==> src/rtl/usb_rx_unstuff_crc_if.sv <==
// Bus between the serial line decoder (master) and the USB receive unstuff/CRC5 checker (slave).
interface usb_rx_unstuff_crc_if #(
  parameter int unsigned MAX_BITS = 100,
  parameter int unsigned LEN_W    = $clog2(MAX_BITS + 1)
);
  logic                in_bit;
  logic                in_valid;
  logic [MAX_BITS-1:0] pkt_data;
  logic [LEN_W-1:0]    pkt_len;
  logic                pkt_done;
  logic                crc_ok;
  logic                pkt_err;
  logic                busy;

  modport master (
    output in_bit, in_valid,
    input  pkt_data, pkt_len, pkt_done, crc_ok, pkt_err, busy
  );

  modport slave (
    input  in_bit, in_valid,
    output pkt_data, pkt_len, pkt_done, crc_ok, pkt_err, busy
  );
endinterface

==> src/rtl/usb_rx_unstuff_crc.sv <==
// USB receive path: removes stuffed zeros, captures the packet and checks the trailing CRC5.
// Define USB_RX_CRC_COMPL_EN to compare against the complemented (USB-compliant) remainder.
module usb_rx_unstuff_crc #(
  parameter int unsigned MAX_BITS = 100,
  parameter int unsigned LEN_W    = $clog2(MAX_BITS + 1)
) (
  input logic                 clock,
  input logic                 reset_n,
  usb_rx_unstuff_crc_if.slave bus
);

  typedef enum logic [2:0] {StIdle, StPid, StData, StStuff, StEnd} state_e;

  state_e              state_q, state_d;
  logic [MAX_BITS-1:0] cap_q, cap_d;
  logic [LEN_W-1:0]    len_q, len_d;
  logic [2:0]          ones_q, ones_d;
  logic [4:0]          hist_q, hist_d;
  logic [4:0]          lfsr_q, lfsr_d;
  logic                stuff_err_q, stuff_err_d;
  logic                ovf_q, ovf_d;

  logic [MAX_BITS-1:0] out_data_q;
  logic [LEN_W-1:0]    out_len_q;
  logic                out_crc_ok_q, out_err_q;

  logic       start, capture, finish;
  logic       eval_err, eval_crc_ok;
  logic [4:0] crc_exp;

  function automatic logic [4:0] lfsr_step(input logic [4:0] x, input logic b);
    logic fb;
    fb = b ^ x[4];
    return {x[3], x[2], x[1] ^ fb, x[0], fb};
  endfunction

  always_comb begin
    state_d     = state_q;
    cap_d       = cap_q;
    len_d       = len_q;
    ones_d      = ones_q;
    hist_d      = hist_q;
    lfsr_d      = lfsr_q;
    stuff_err_d = stuff_err_q;
    ovf_d       = ovf_q;
    start       = 1'b0;
    capture     = 1'b0;
    finish      = 1'b0;

    unique case (state_q)
      StIdle, StEnd: begin
        state_d = StIdle;
        if (bus.in_valid) begin
          start   = 1'b1;
          state_d = StPid;
        end
      end
      StPid: begin
        if (!bus.in_valid) begin
          finish  = 1'b1;
          state_d = StEnd;
        end else begin
          capture = 1'b1;
          // PID bit 7 is the first bit that counts towards a stuffing run
          if (len_q == LEN_W'(7)) begin
            ones_d  = {2'b00, bus.in_bit};
            state_d = StData;
          end
        end
      end
      StData: begin
        if (!bus.in_valid) begin
          finish  = 1'b1;
          state_d = StEnd;
        end else begin
          capture = 1'b1;
          ones_d  = bus.in_bit ? ones_q + 3'd1 : 3'd0;
          if (ones_d == 3'd6) state_d = StStuff;
        end
      end
      StStuff: begin
        if (!bus.in_valid) begin
          finish  = 1'b1;
          state_d = StEnd;
        end else begin
          stuff_err_d = stuff_err_q | bus.in_bit;
          ones_d      = 3'd0;
          state_d     = StData;
        end
      end
      default: state_d = StIdle;
    endcase

    if (start) begin
      cap_d       = MAX_BITS'(bus.in_bit);
      len_d       = LEN_W'(1);
      ones_d      = 3'd0;
      hist_d      = {4'b0000, bus.in_bit};
      lfsr_d      = 5'b11111;
      stuff_err_d = 1'b0;
      ovf_d       = 1'b0;
    end else if (capture) begin
      if (len_q < LEN_W'(MAX_BITS)) begin
        cap_d  = cap_q | (MAX_BITS'(bus.in_bit) << len_q);
        len_d  = len_q + LEN_W'(1);
        hist_d = {hist_q[3:0], bus.in_bit};
        // CRC position is unknown until the end: feed the bit captured five positions ago
        if (len_q >= LEN_W'(13)) lfsr_d = lfsr_step(lfsr_q, hist_q[4]);
      end else begin
        ovf_d = 1'b1;
      end
    end
  end

  always_comb begin
`ifdef USB_RX_CRC_COMPL_EN
    crc_exp = ~lfsr_q;
`else
    crc_exp = lfsr_q;
`endif
    eval_err    = stuff_err_q | ovf_q | (len_q < LEN_W'(13));
    // hist_q[4] is the earliest of the last five bits, compared against x4
    eval_crc_ok = (hist_q == crc_exp) & ~eval_err;
  end

  always_ff @(posedge clock or negedge reset_n) begin
    if (!reset_n) begin
      state_q     <= StIdle;
      cap_q       <= '0;
      len_q       <= '0;
      ones_q      <= 3'd0;
      hist_q      <= 5'd0;
      lfsr_q      <= 5'b11111;
      stuff_err_q <= 1'b0;
      ovf_q       <= 1'b0;
    end else begin
      state_q     <= state_d;
      cap_q       <= cap_d;
      len_q       <= len_d;
      ones_q      <= ones_d;
      hist_q      <= hist_d;
      lfsr_q      <= lfsr_d;
      stuff_err_q <= stuff_err_d;
      ovf_q       <= ovf_d;
    end
  end

  always_ff @(posedge clock or negedge reset_n) begin
    if (!reset_n) begin
      out_data_q   <= '0;
      out_len_q    <= '0;
      out_crc_ok_q <= 1'b0;
      out_err_q    <= 1'b0;
    end else if (finish) begin
      out_data_q   <= cap_q;
      out_len_q    <= len_q;
      out_crc_ok_q <= eval_crc_ok;
      out_err_q    <= eval_err;
    end
  end

  assign bus.pkt_data = out_data_q;
  assign bus.pkt_len  = out_len_q;
  assign bus.crc_ok   = out_crc_ok_q;
  assign bus.pkt_err  = out_err_q;
  assign bus.pkt_done = (state_q == StEnd);
  assign bus.busy     = (state_q == StPid) || (state_q == StData) || (state_q == StStuff);

endmodule

==> src/flat_wrapper.sv <==
// flat-port wrapper written by rule: the top's interface ports become plain ports
module usb_rx_unstuff_crc_flat 
#(
  parameter int unsigned MAX_BITS = 100,
  parameter int unsigned LEN_W    = $clog2(MAX_BITS + 1)
)
  (clock, reset_n, bus_in_bit, bus_in_valid, bus_pkt_data, bus_pkt_len, bus_pkt_done, bus_crc_ok, bus_pkt_err, bus_busy);
  usb_rx_unstuff_crc_if #(.MAX_BITS(MAX_BITS), .LEN_W(LEN_W)) bus_i ();
  input logic clock;
  input logic reset_n;
  input wire logic [$bits(bus_i.in_bit)-1:0] bus_in_bit;
  input wire logic [$bits(bus_i.in_valid)-1:0] bus_in_valid;
  output wire logic [$bits(bus_i.pkt_data)-1:0] bus_pkt_data;
  output wire logic [$bits(bus_i.pkt_len)-1:0] bus_pkt_len;
  output wire logic [$bits(bus_i.pkt_done)-1:0] bus_pkt_done;
  output wire logic [$bits(bus_i.crc_ok)-1:0] bus_crc_ok;
  output wire logic [$bits(bus_i.pkt_err)-1:0] bus_pkt_err;
  output wire logic [$bits(bus_i.busy)-1:0] bus_busy;
  assign bus_i.in_bit = bus_in_bit;
  assign bus_i.in_valid = bus_in_valid;
  assign bus_pkt_data = bus_i.pkt_data;
  assign bus_pkt_len = bus_i.pkt_len;
  assign bus_pkt_done = bus_i.pkt_done;
  assign bus_crc_ok = bus_i.crc_ok;
  assign bus_pkt_err = bus_i.pkt_err;
  assign bus_busy = bus_i.busy;
  usb_rx_unstuff_crc #(.MAX_BITS(MAX_BITS), .LEN_W(LEN_W)) u_core (.clock(clock), .reset_n(reset_n), .bus(bus_i));
endmodule
==> config.mk <==
export PLATFORM = asap7
export DESIGN_NAME = usb_rx_unstuff_crc_flat
export DESIGN_NICKNAME = d
export VERILOG_FILES = /design/src/rtl/usb_rx_unstuff_crc_if.sv /design/src/rtl/usb_rx_unstuff_crc.sv /design/src/flat_wrapper.sv
export SDC_FILE = /design/constraint.sdc
export NUM_CORES = 1
export LEC_CHECK = 0
export CELL_PAD_IN_SITES_DETAIL_PLACEMENT = 1
export CELL_PAD_IN_SITES_GLOBAL_PLACEMENT = 1
export CORE_MARGIN = 1.5
export CORE_UTILIZATION = 47
export CORNER = TC
export DETAILED_ROUTE_END_ITERATION = 8
export DONT_BUFFER_PORTS = 1
export PLACE_DENSITY_LB_ADDON = 0.1
export SLEW_MARGIN = 5
export SYNTH_ARGS = -nofsm -noshare
export SYNTH_HDL_FRONTEND = slang
export SYNTH_SLANG_ARGS = --single-unit
==> constraint.sdc <==
# times in ps, capacitances in fF
create_clock -name clock -period 370 [get_ports clock]
set_input_delay 37 -clock clock [delete_from_list [all_inputs] [get_ports clock]]
set_output_delay 37 -clock clock [all_outputs]
set_load 10 [all_outputs]
==> run_results.csv, run 1 <==
group,metric,value,unit
synthesis,syn_inst,923,
clock_network,clk_path_buf_depth,3,
drt,drt-total-wl,3160,µm
die,core_area,314,µm²
drt,dr.pass1.iters,4,
setup_path,endpoint_kind,"output pin",
synthesis,syn_avg_cell_area,0.163,µm²
synthesis,yosys.area.top_type,"DFFASRHQNx1",
setup_path,rr_startpoint,"u_core.state_q[0]$_DFFE_PN0P_",
clock_network,htree_num_levels,1,
clock_network,numCtsBuffers,29,
die,fp.dieW,20.9,µm
drt,dr_wl_m3,1600,µm
timing,finalCritPeriodShare,0.896,
drt,drt-m2-wl,1200,µm
placed_design,portBuffers,0,
timing,fin_tns_setup,0,ps
synthesis,yosys-top-cells-area,"DFFASRHQNx1, OA21x2, NAND2x1",
synthesis,syn_area,151,µm²
synthesis,ys_top_cells_by_count,"DFFASRHQNx1, OA21x2, INVx1",
drt,drtAntennaViolNets,0,
finish,fillCellCount,2042,
grt,grt_usage,0.0855,
die,die_h,20.9,µm
finish,area.growth.synth_to_final,13.2,%
drt,wl_m4,263,µm
timing,period_needed,332,ps
grt,grt_max_degree,222,
timing,fmax,3020,MHz
setup_path,rr_worst_depth,4,
clock_network,cts_root_buf,"BUFx4",
synthesis,synthArstFlopShare,1.00,
setup_path,critPathMaxFanout,7,
drt,via_per_inst,7.00,
finish,layout-drive-gt1-share,0.227,
grt,grt_pass1_vias,8354,
finish,final_util,0.544,
drt,drcViolationCount,0,
setup_path,worstReg2RegEnd,"u_core.cap_q[85]$_DFFE_PN0P_",
finish,final_nets,1168,
die,dieArea,437,µm²
min_path,whs_path_depth,4,
min_path,whs_endpoint,"u_core.hist_q[0]$_DFFE_PN0P_",
timing,rsz0062_at_grt,"false",
synthesis,seq_area_frac_synth,0.589,
finish,fin_area,171,µm²
setup_path,ff2ff_setup_slack,49,ps
synthesis,yosysMostFrequentCell,"DFFASRHQNx1",
timing,clock_skew,8.94,ps
placed_design,dp_hpwl,2150,µm
min_path,hold_start,"bus_in_bit",
clock_network,cts.clk_slew.worst_paths,16,ps
die,initial_core_util,0.480,
drt,drt_iter0_markers,225,
timing,hold_violations,0,
pwr,cellPowerDensity,13700,nW/µm²
synthesis,yosys.area.top_type_share,0.589,
setup_path,cp.required,333,ps
flow_run,cap_violations,0,
pwr,ir_drop,3.07,mV
drt,vias,9180,
clock_network,cts_sinks,234,
status,status,"finished clean",
placed_design,finalWeightedCongestion,0.548,
setup_path,crit_arrival,295,ps
synthesis,synth_ff_type,"DFFASRHQNx1",
grt,grt_overflow,0,
setup_path,crit_type,"flop to output pin",
die,ios,115,
timing,drv_slew,0,
finish,diodes,0,
setup_path,crit_path_start_kind,"flop",
timing,setup_viol,0,
die,num_rows,65,
synthesis,yosys.cell_types.count,31,
timing,slew_headroom,0.512,
drt,wl_per_cell,2.41,µm
clock_network,cts_tree,"built",
synthesis,ys_ff_latch,234,
grt,grt_pass1_wl,4780,µm
min_path,hp-class,"input pin to flop",
synthesis,ys_warn_count,1,
pwr,p_leak,106,nW
placed_design,postPlaceCellArea,162,µm²
timing,tightestPinTransition,156,ps
clock_network,clock_latency,101,ps
==> worst max-delay path by stage <==
stage	startpoint	to	slack, ps	cells past startpoint
final	u_core.state_q[0]$_DFFE_PN0P_	bus_busy	38	3
after detailed placement	u_core.len_q[0]$_DFFE_PN0P_	u_core.cap_q[93]$_DFFE_PN0P_	59	5
after global placement	u_core.len_q[0]$_DFFE_PN0P_	u_core.cap_q[85]$_DFFE_PN0P_	62	5
after CTS	u_core.state_q[0]$_DFFE_PN0P_	bus_busy	35	3
after global routing	u_core.state_q[0]$_DFFE_PN0P_	bus_busy	26	3
after floorplan	u_core.state_q[0]$_DFFE_PN0P_	u_core.cap_q[72]$_DFFE_PN0P_	88	7
==> area by class of cell <==
| type | instances | area (µm²) | share of cell area |
|---|---|---|---|
| tie cells | 234 | 10.2 | 0.0600 |
| inverters | 131 | 5.80 | 0.0340 |
| clock inverters | 2 | 0.160 | 0.000940 |
| repair buffers | 38 | 4.32 | 0.0253 |
| clock buffers | 46 | 6.50 | 0.0381 |
| well taps | 130 | 3.79 | 0.0222 |
| flip-flops and latches | 234 | 88.7 | 0.520 |
| multi-input cells | 496 | 51.1 | 0.299 |
==> flip-flops by register name, summed over array words and instances (netlist names) <==
| signal | count |
|---|---|
| u_core.state_q | 3 |
| u_core.crc_exp | 5 |
| u_core.ovf_q | 1 |
| u_core.cap_q | 100 |
| u_core.stuff_err_q | 1 |
| u_core.bus.pkt_err | 1 |
| u_core.ones_q | 3 |
| u_core.bus.pkt_data | 100 |
| u_core.bus.crc_ok | 1 |
| u_core.len_q | 7 |
| u_core.hist_q | 5 |
| u_core.bus.pkt_len | 7 |
==> per-layer routing <==
| metal | part of all wire | up-vias | global-route usage |
|---|---|---|---|
| M6 | 0 | 0 | 0 |
| M7 | 0 | - | 0 |
| M1 | - | 3237 | - |
| M5 | 0.028 | 0 | 0.0147 |
| M3 | 0.51 | 436 | 0.179 |
| M2 | 0.38 | 5400 | 0.202 |
| M4 | 0.083 | 107 | 0.0214 |
==> what timing repair did <==
item                                   in CTS  in global routing
setup buffers                               0                  0
endpoints found under the hold margin     297                 47
hold buffers                               12                  3
==> critical path, stage by stage, from the launching register on <==
cell	delay [ps]
DFFASRHQNx1	81
AND2x2	40
OR2x2	26
INVx1	46
==> per-stage QoR <==
step | cells | setup WS [ps] | power (mW) | hold slack, ps
after floorplan | 1156 | 88.4 | 1.69 | 10.3
after global placement | 1246 | 62.1 | 1.76 | 25.5
after detailed placement | 1246 | 59.3 | 1.76 | 23.4
after CTS | 1306 | 35.0 | 2.36 | 9.51
after global routing | 1311 | 25.6 | 2.42 | 9.97
final | 1311 | 38.4 | 2.34 | 13.9
==> cells by family (layout without fill, tap and decap cells) <==
group                    Yosys count  after routing  share of synthesized area
XOR/XNOR                           8              8                    0.00851
adder cells (fa/ha/maj)            1              1                   0.000871
AND/OR/NAND/NOR                  246            246                      0.146
AO/OA/AOI/OAI                    241            241                      0.183
buffers and inverters            192            217                     0.0723
flip-flops                       234            234                      0.589
other                              1            234                   0.000290
==> layout by cell type (no fill, tap or decap), types with 14 or more instances in the layout <==
cell type	n
DFFASRHQNx1	234
AOI21x1	20
OAI22x1	55
TIEHIx1	234
NAND2x1	126
AND4x1	14
NOR2x1	37
BUFx2	27
BUFx8	31
OA21x2	140
INVx1	130
BUFx3	15
AND3x1	17
==> power breakdown <==
part           switching (mW)  internal (mW)
Combinational           0.745          0.206
Sequential             0.0592          0.755
Clock                   0.257          0.323
No activity file was read; power rests on OpenSTA's default activity.
==> run 2: changes to the inputs <==
Settings changed: ABC_AREA set to 1.
==> run 2 against run 1 <==
  * Global-route usage up 0.16 points
  * Final area up 11%
  * Critical path depth up 3
  * First-iteration DRC count up 16%
  * Power up 41%
  * Fmax down 10%
  * Area after synthesis up 10%
  * Die area up 8.9%
  * Wire length up 9.4%
  * Combinational power up 78%
  * Worst setup slack worse by 38 ps
  * Count of clock-buffer cells in the layout up 2
  * Critical path type is now flop to flop
  * Largest cell class unchanged
==> run_results.csv, run 2 <==
group,metric,value,unit
status,status,"finished clean",
grt,grt_pass1_vias,9701,
synthesis,synthArstFlopShare,1.00,
clock_network,cts_root_buf,"BUFx4",
die,num_rows,69,
grt,grt_pass1_wl,5410,µm
synthesis,ys_ff_latch,234,
grt,grt_most_used_layer,"M2",
synthesis,syn_inst,1097,
synthesis,yosys.area.top_type,"DFFASRHQNx1",
min_path,hp-class,"input pin to async pin",
setup_path,slowest_stage,"DFFASRHQNx1",
drt,drt_iter0_markers,260,
synthesis,ys_warn_count,1,
die,fp.dieW,21.8,µm
finish,final_cell_mix,"DFFASRHQNx1, TIEHIx1, NAND2x1",
timing,slew_headroom,0.226,
setup_path,crit_path_start_kind,"flop",
drt,wl_per_cell,2.29,µm
timing,clock_skew,9.11,ps
placed_design,dp_hpwl,2480,µm
finish,area.growth.synth_to_final,13.5,%
synthesis,yosys.cell_types.count,34,
setup_path,cp.required,450,ps
finish,final-seq-area,88.7,µm²
clock_network,cts.clk_slew.worst_paths,15,ps
grt,grt_max_degree,235,
pwr,ir_drop,3.87,mV
die,dieArea,476,µm²
clock_network,hold_buffers,14,
clock_network,numCtsBuffers,29,
clock_network,clk_path_buf_depth,3,
setup_path,crit_type,"flop to flop",
die,core_area,350,µm²
timing,setup_viol,0,
grt,use_m3,0.190,
placed_design,placed_cells,1434,
drt,drcViolationCount,0,
drt,drtAntennaViolNets,0,
setup_path,endpoint_kind,"flop",
synthesis,yosys.area.top_type_share,0.533,
timing,rsz0062_at_grt,"false",
placed_design,finalWeightedCongestion,0.543,
timing,drv_slew,0,
drt,dr.pass1.iters,3,
drt,via_per_inst,6.78,
placed_design,portBuffers,0,
finish,multiInputGateArea,64.9,µm²
flow_run,cap_violations,0,
drt,vias,10200,
die,ios,115,
finish,final_nets,1351,
setup_path,critPathMaxStageDelay,73,ps
timing,fmax,2710,MHz
timing,tightestPinTransition,248,ps
clock_network,postCtsSetupRepairBufs,0,
pwr,cellPowerDensity,17500,nW/µm²
pwr,total_power,3.30,mW
setup_path,critPathMaxFanout,94,
setup_path,cp_cell_sequence,"INVx1 -> AO21x1 -> NOR2x1 -> BUFx10 -> NAND2x1 -> OA21x2",
synthesis,syn_avg_cell_area,0.152,µm²
die,die_h,21.8,µm
synthesis,synth_ff_type,"DFFASRHQNx1",
pwr,p_leak,124,nW
clock_network,cts_tree,"built",
grt,use_m2,0.196,
synthesis,yosys-top-cells-area,"DFFASRHQNx1, NAND2x1, OA21x2",
finish,fillCellCount,2348,
finish,fin_area,189,µm²
grt,grt_overflow,0,
clock_network,htree_num_levels,1,
grt,grt_util_m4,0.0187,
setup_path,crit_arrival,449,ps
grt,grt_usage,0.0871,
synthesis,syn_area,166,µm²
synthesis,yosysMostFrequentCell,"DFFASRHQNx1",
timing,fin_tns_setup,0,ps
clock_network,cts_sinks,234,
finish,diodes,0,
drt,drt-total-wl,3450,µm
placed_design,postPlaceCellArea,179,µm²
timing,period_needed,370,ps
synthesis,ys_top_cells_by_count,"DFFASRHQNx1, NAND2x1, INVx1",
timing,finalCritPeriodShare,0.999,
synthesis,seq_area_frac_synth,0.533,
clock_network,clock_latency,102,ps
die,initial_core_util,0.475,
finish,fin_cells,1504,
finish,layout-drive-gt1-share,0.160,
timing,hold_violations,0,
==> run 2: cell types whose count changed after synthesis, sizes merged, moves of 14 or more <==
cell / previous run / this run
NAND2: 126 / 225
OA21: 140 / 81
OAI21: 5 / 50
AOI21: 20 / 60
AO21: 9 / 41
INV: 131 / 162
OAI22: 55 / 30
NOR2: 38 / 59
NAND3: 0 / 14
==> run 2: report_power, final <==
| group | internal [mW] | total [mW] | switching [mW] |
|---|---|---|---|
| clock | 0.381 | 0.644 | 0.263 |
| combinational | 0.435 | 1.69 | 1.26 |
| sequential | 0.857 | 0.960 | 0.103 |
==> run 2: final timing paths <==
kind / startpoint / end / slack [ps] / cells past startpoint
max: u_core.state_q[2]$_DFFE_PN0P_ / u_core.bus.pkt_data[23]$_DFFE_PN0P_ / 0.4 / 6
min in group clock: bus_in_bit / u_core.hist_q[0]$_DFFE_PN0P_ / 16 / 4
min reg2reg: u_core.stuff_err_q$_DFFE_PN0P_ / u_core.stuff_err_q$_DFFE_PN0P_ / 58 / 1
max reg2reg: u_core.state_q[2]$_DFFE_PN0P_ / u_core.bus.pkt_data[23]$_DFFE_PN0P_ / 0.4 / 6
max in group asynchronous: reset_n / u_core.crc_exp[0]$_DFFE_PN1P_ / 186 / 8
min: reset_n / u_core.bus.pkt_data[90]$_DFFE_PN0P_ / 15 / 6
==> run 2: logic make-up after synthesis <==
kind of cell | share of synthesized area
xor+xnor | 0.00675
flops | 0.533
simple gates | 0.205
buf+inv | 0.0768
compound gates | 0.178
other cells | 0.000263
==> run 2: final cells by class <==
type,count,share of cell area
clock inverter,2,0.000772
tie,234,0.0542
timing repair buffer,50,0.0326
multi-input combinational,636,0.344
clock buffer,48,0.0396
inverter,162,0.0381
sequential,234,0.470
tap,138,0.0213
==> run 2: worst max-delay path: cells and delay by family, from the launching register on <==
kind	cells	cell delay, ps
buffers and inverters	2	68
DFF	1	73
and+or+nand+nor	2	69
AOI/OAI and AO/OA	2	63
==> run 2: metal layers <==
metal / vias up / routed length (µm) / part of all wire
M1: 3718 / - / -
M2: 6002 / 1310 / 0.38
M3: 364 / 1810 / 0.52
M4: 109 / 220 / 0.064
M5: 0 / 107 / 0.031
M6: 0 / 0 / 0
M7: - / 0 / 0
==> run 2: metrics by stage <==
stage | worst slack [ps] | hold slack [ps] | util
5_1_grt | 11.4 | 9.09 | 0.539
3_5_place_dp | 38.2 | 23.5 | 0.510
6_report | 0.351 | 14.5 | 0.539
2_1_floorplan | 69.9 | 10.3 | -
4_1_cts | 35.7 | 9.07 | 0.535
3_3_place_gp | 43.0 | 24.1 | 0.510
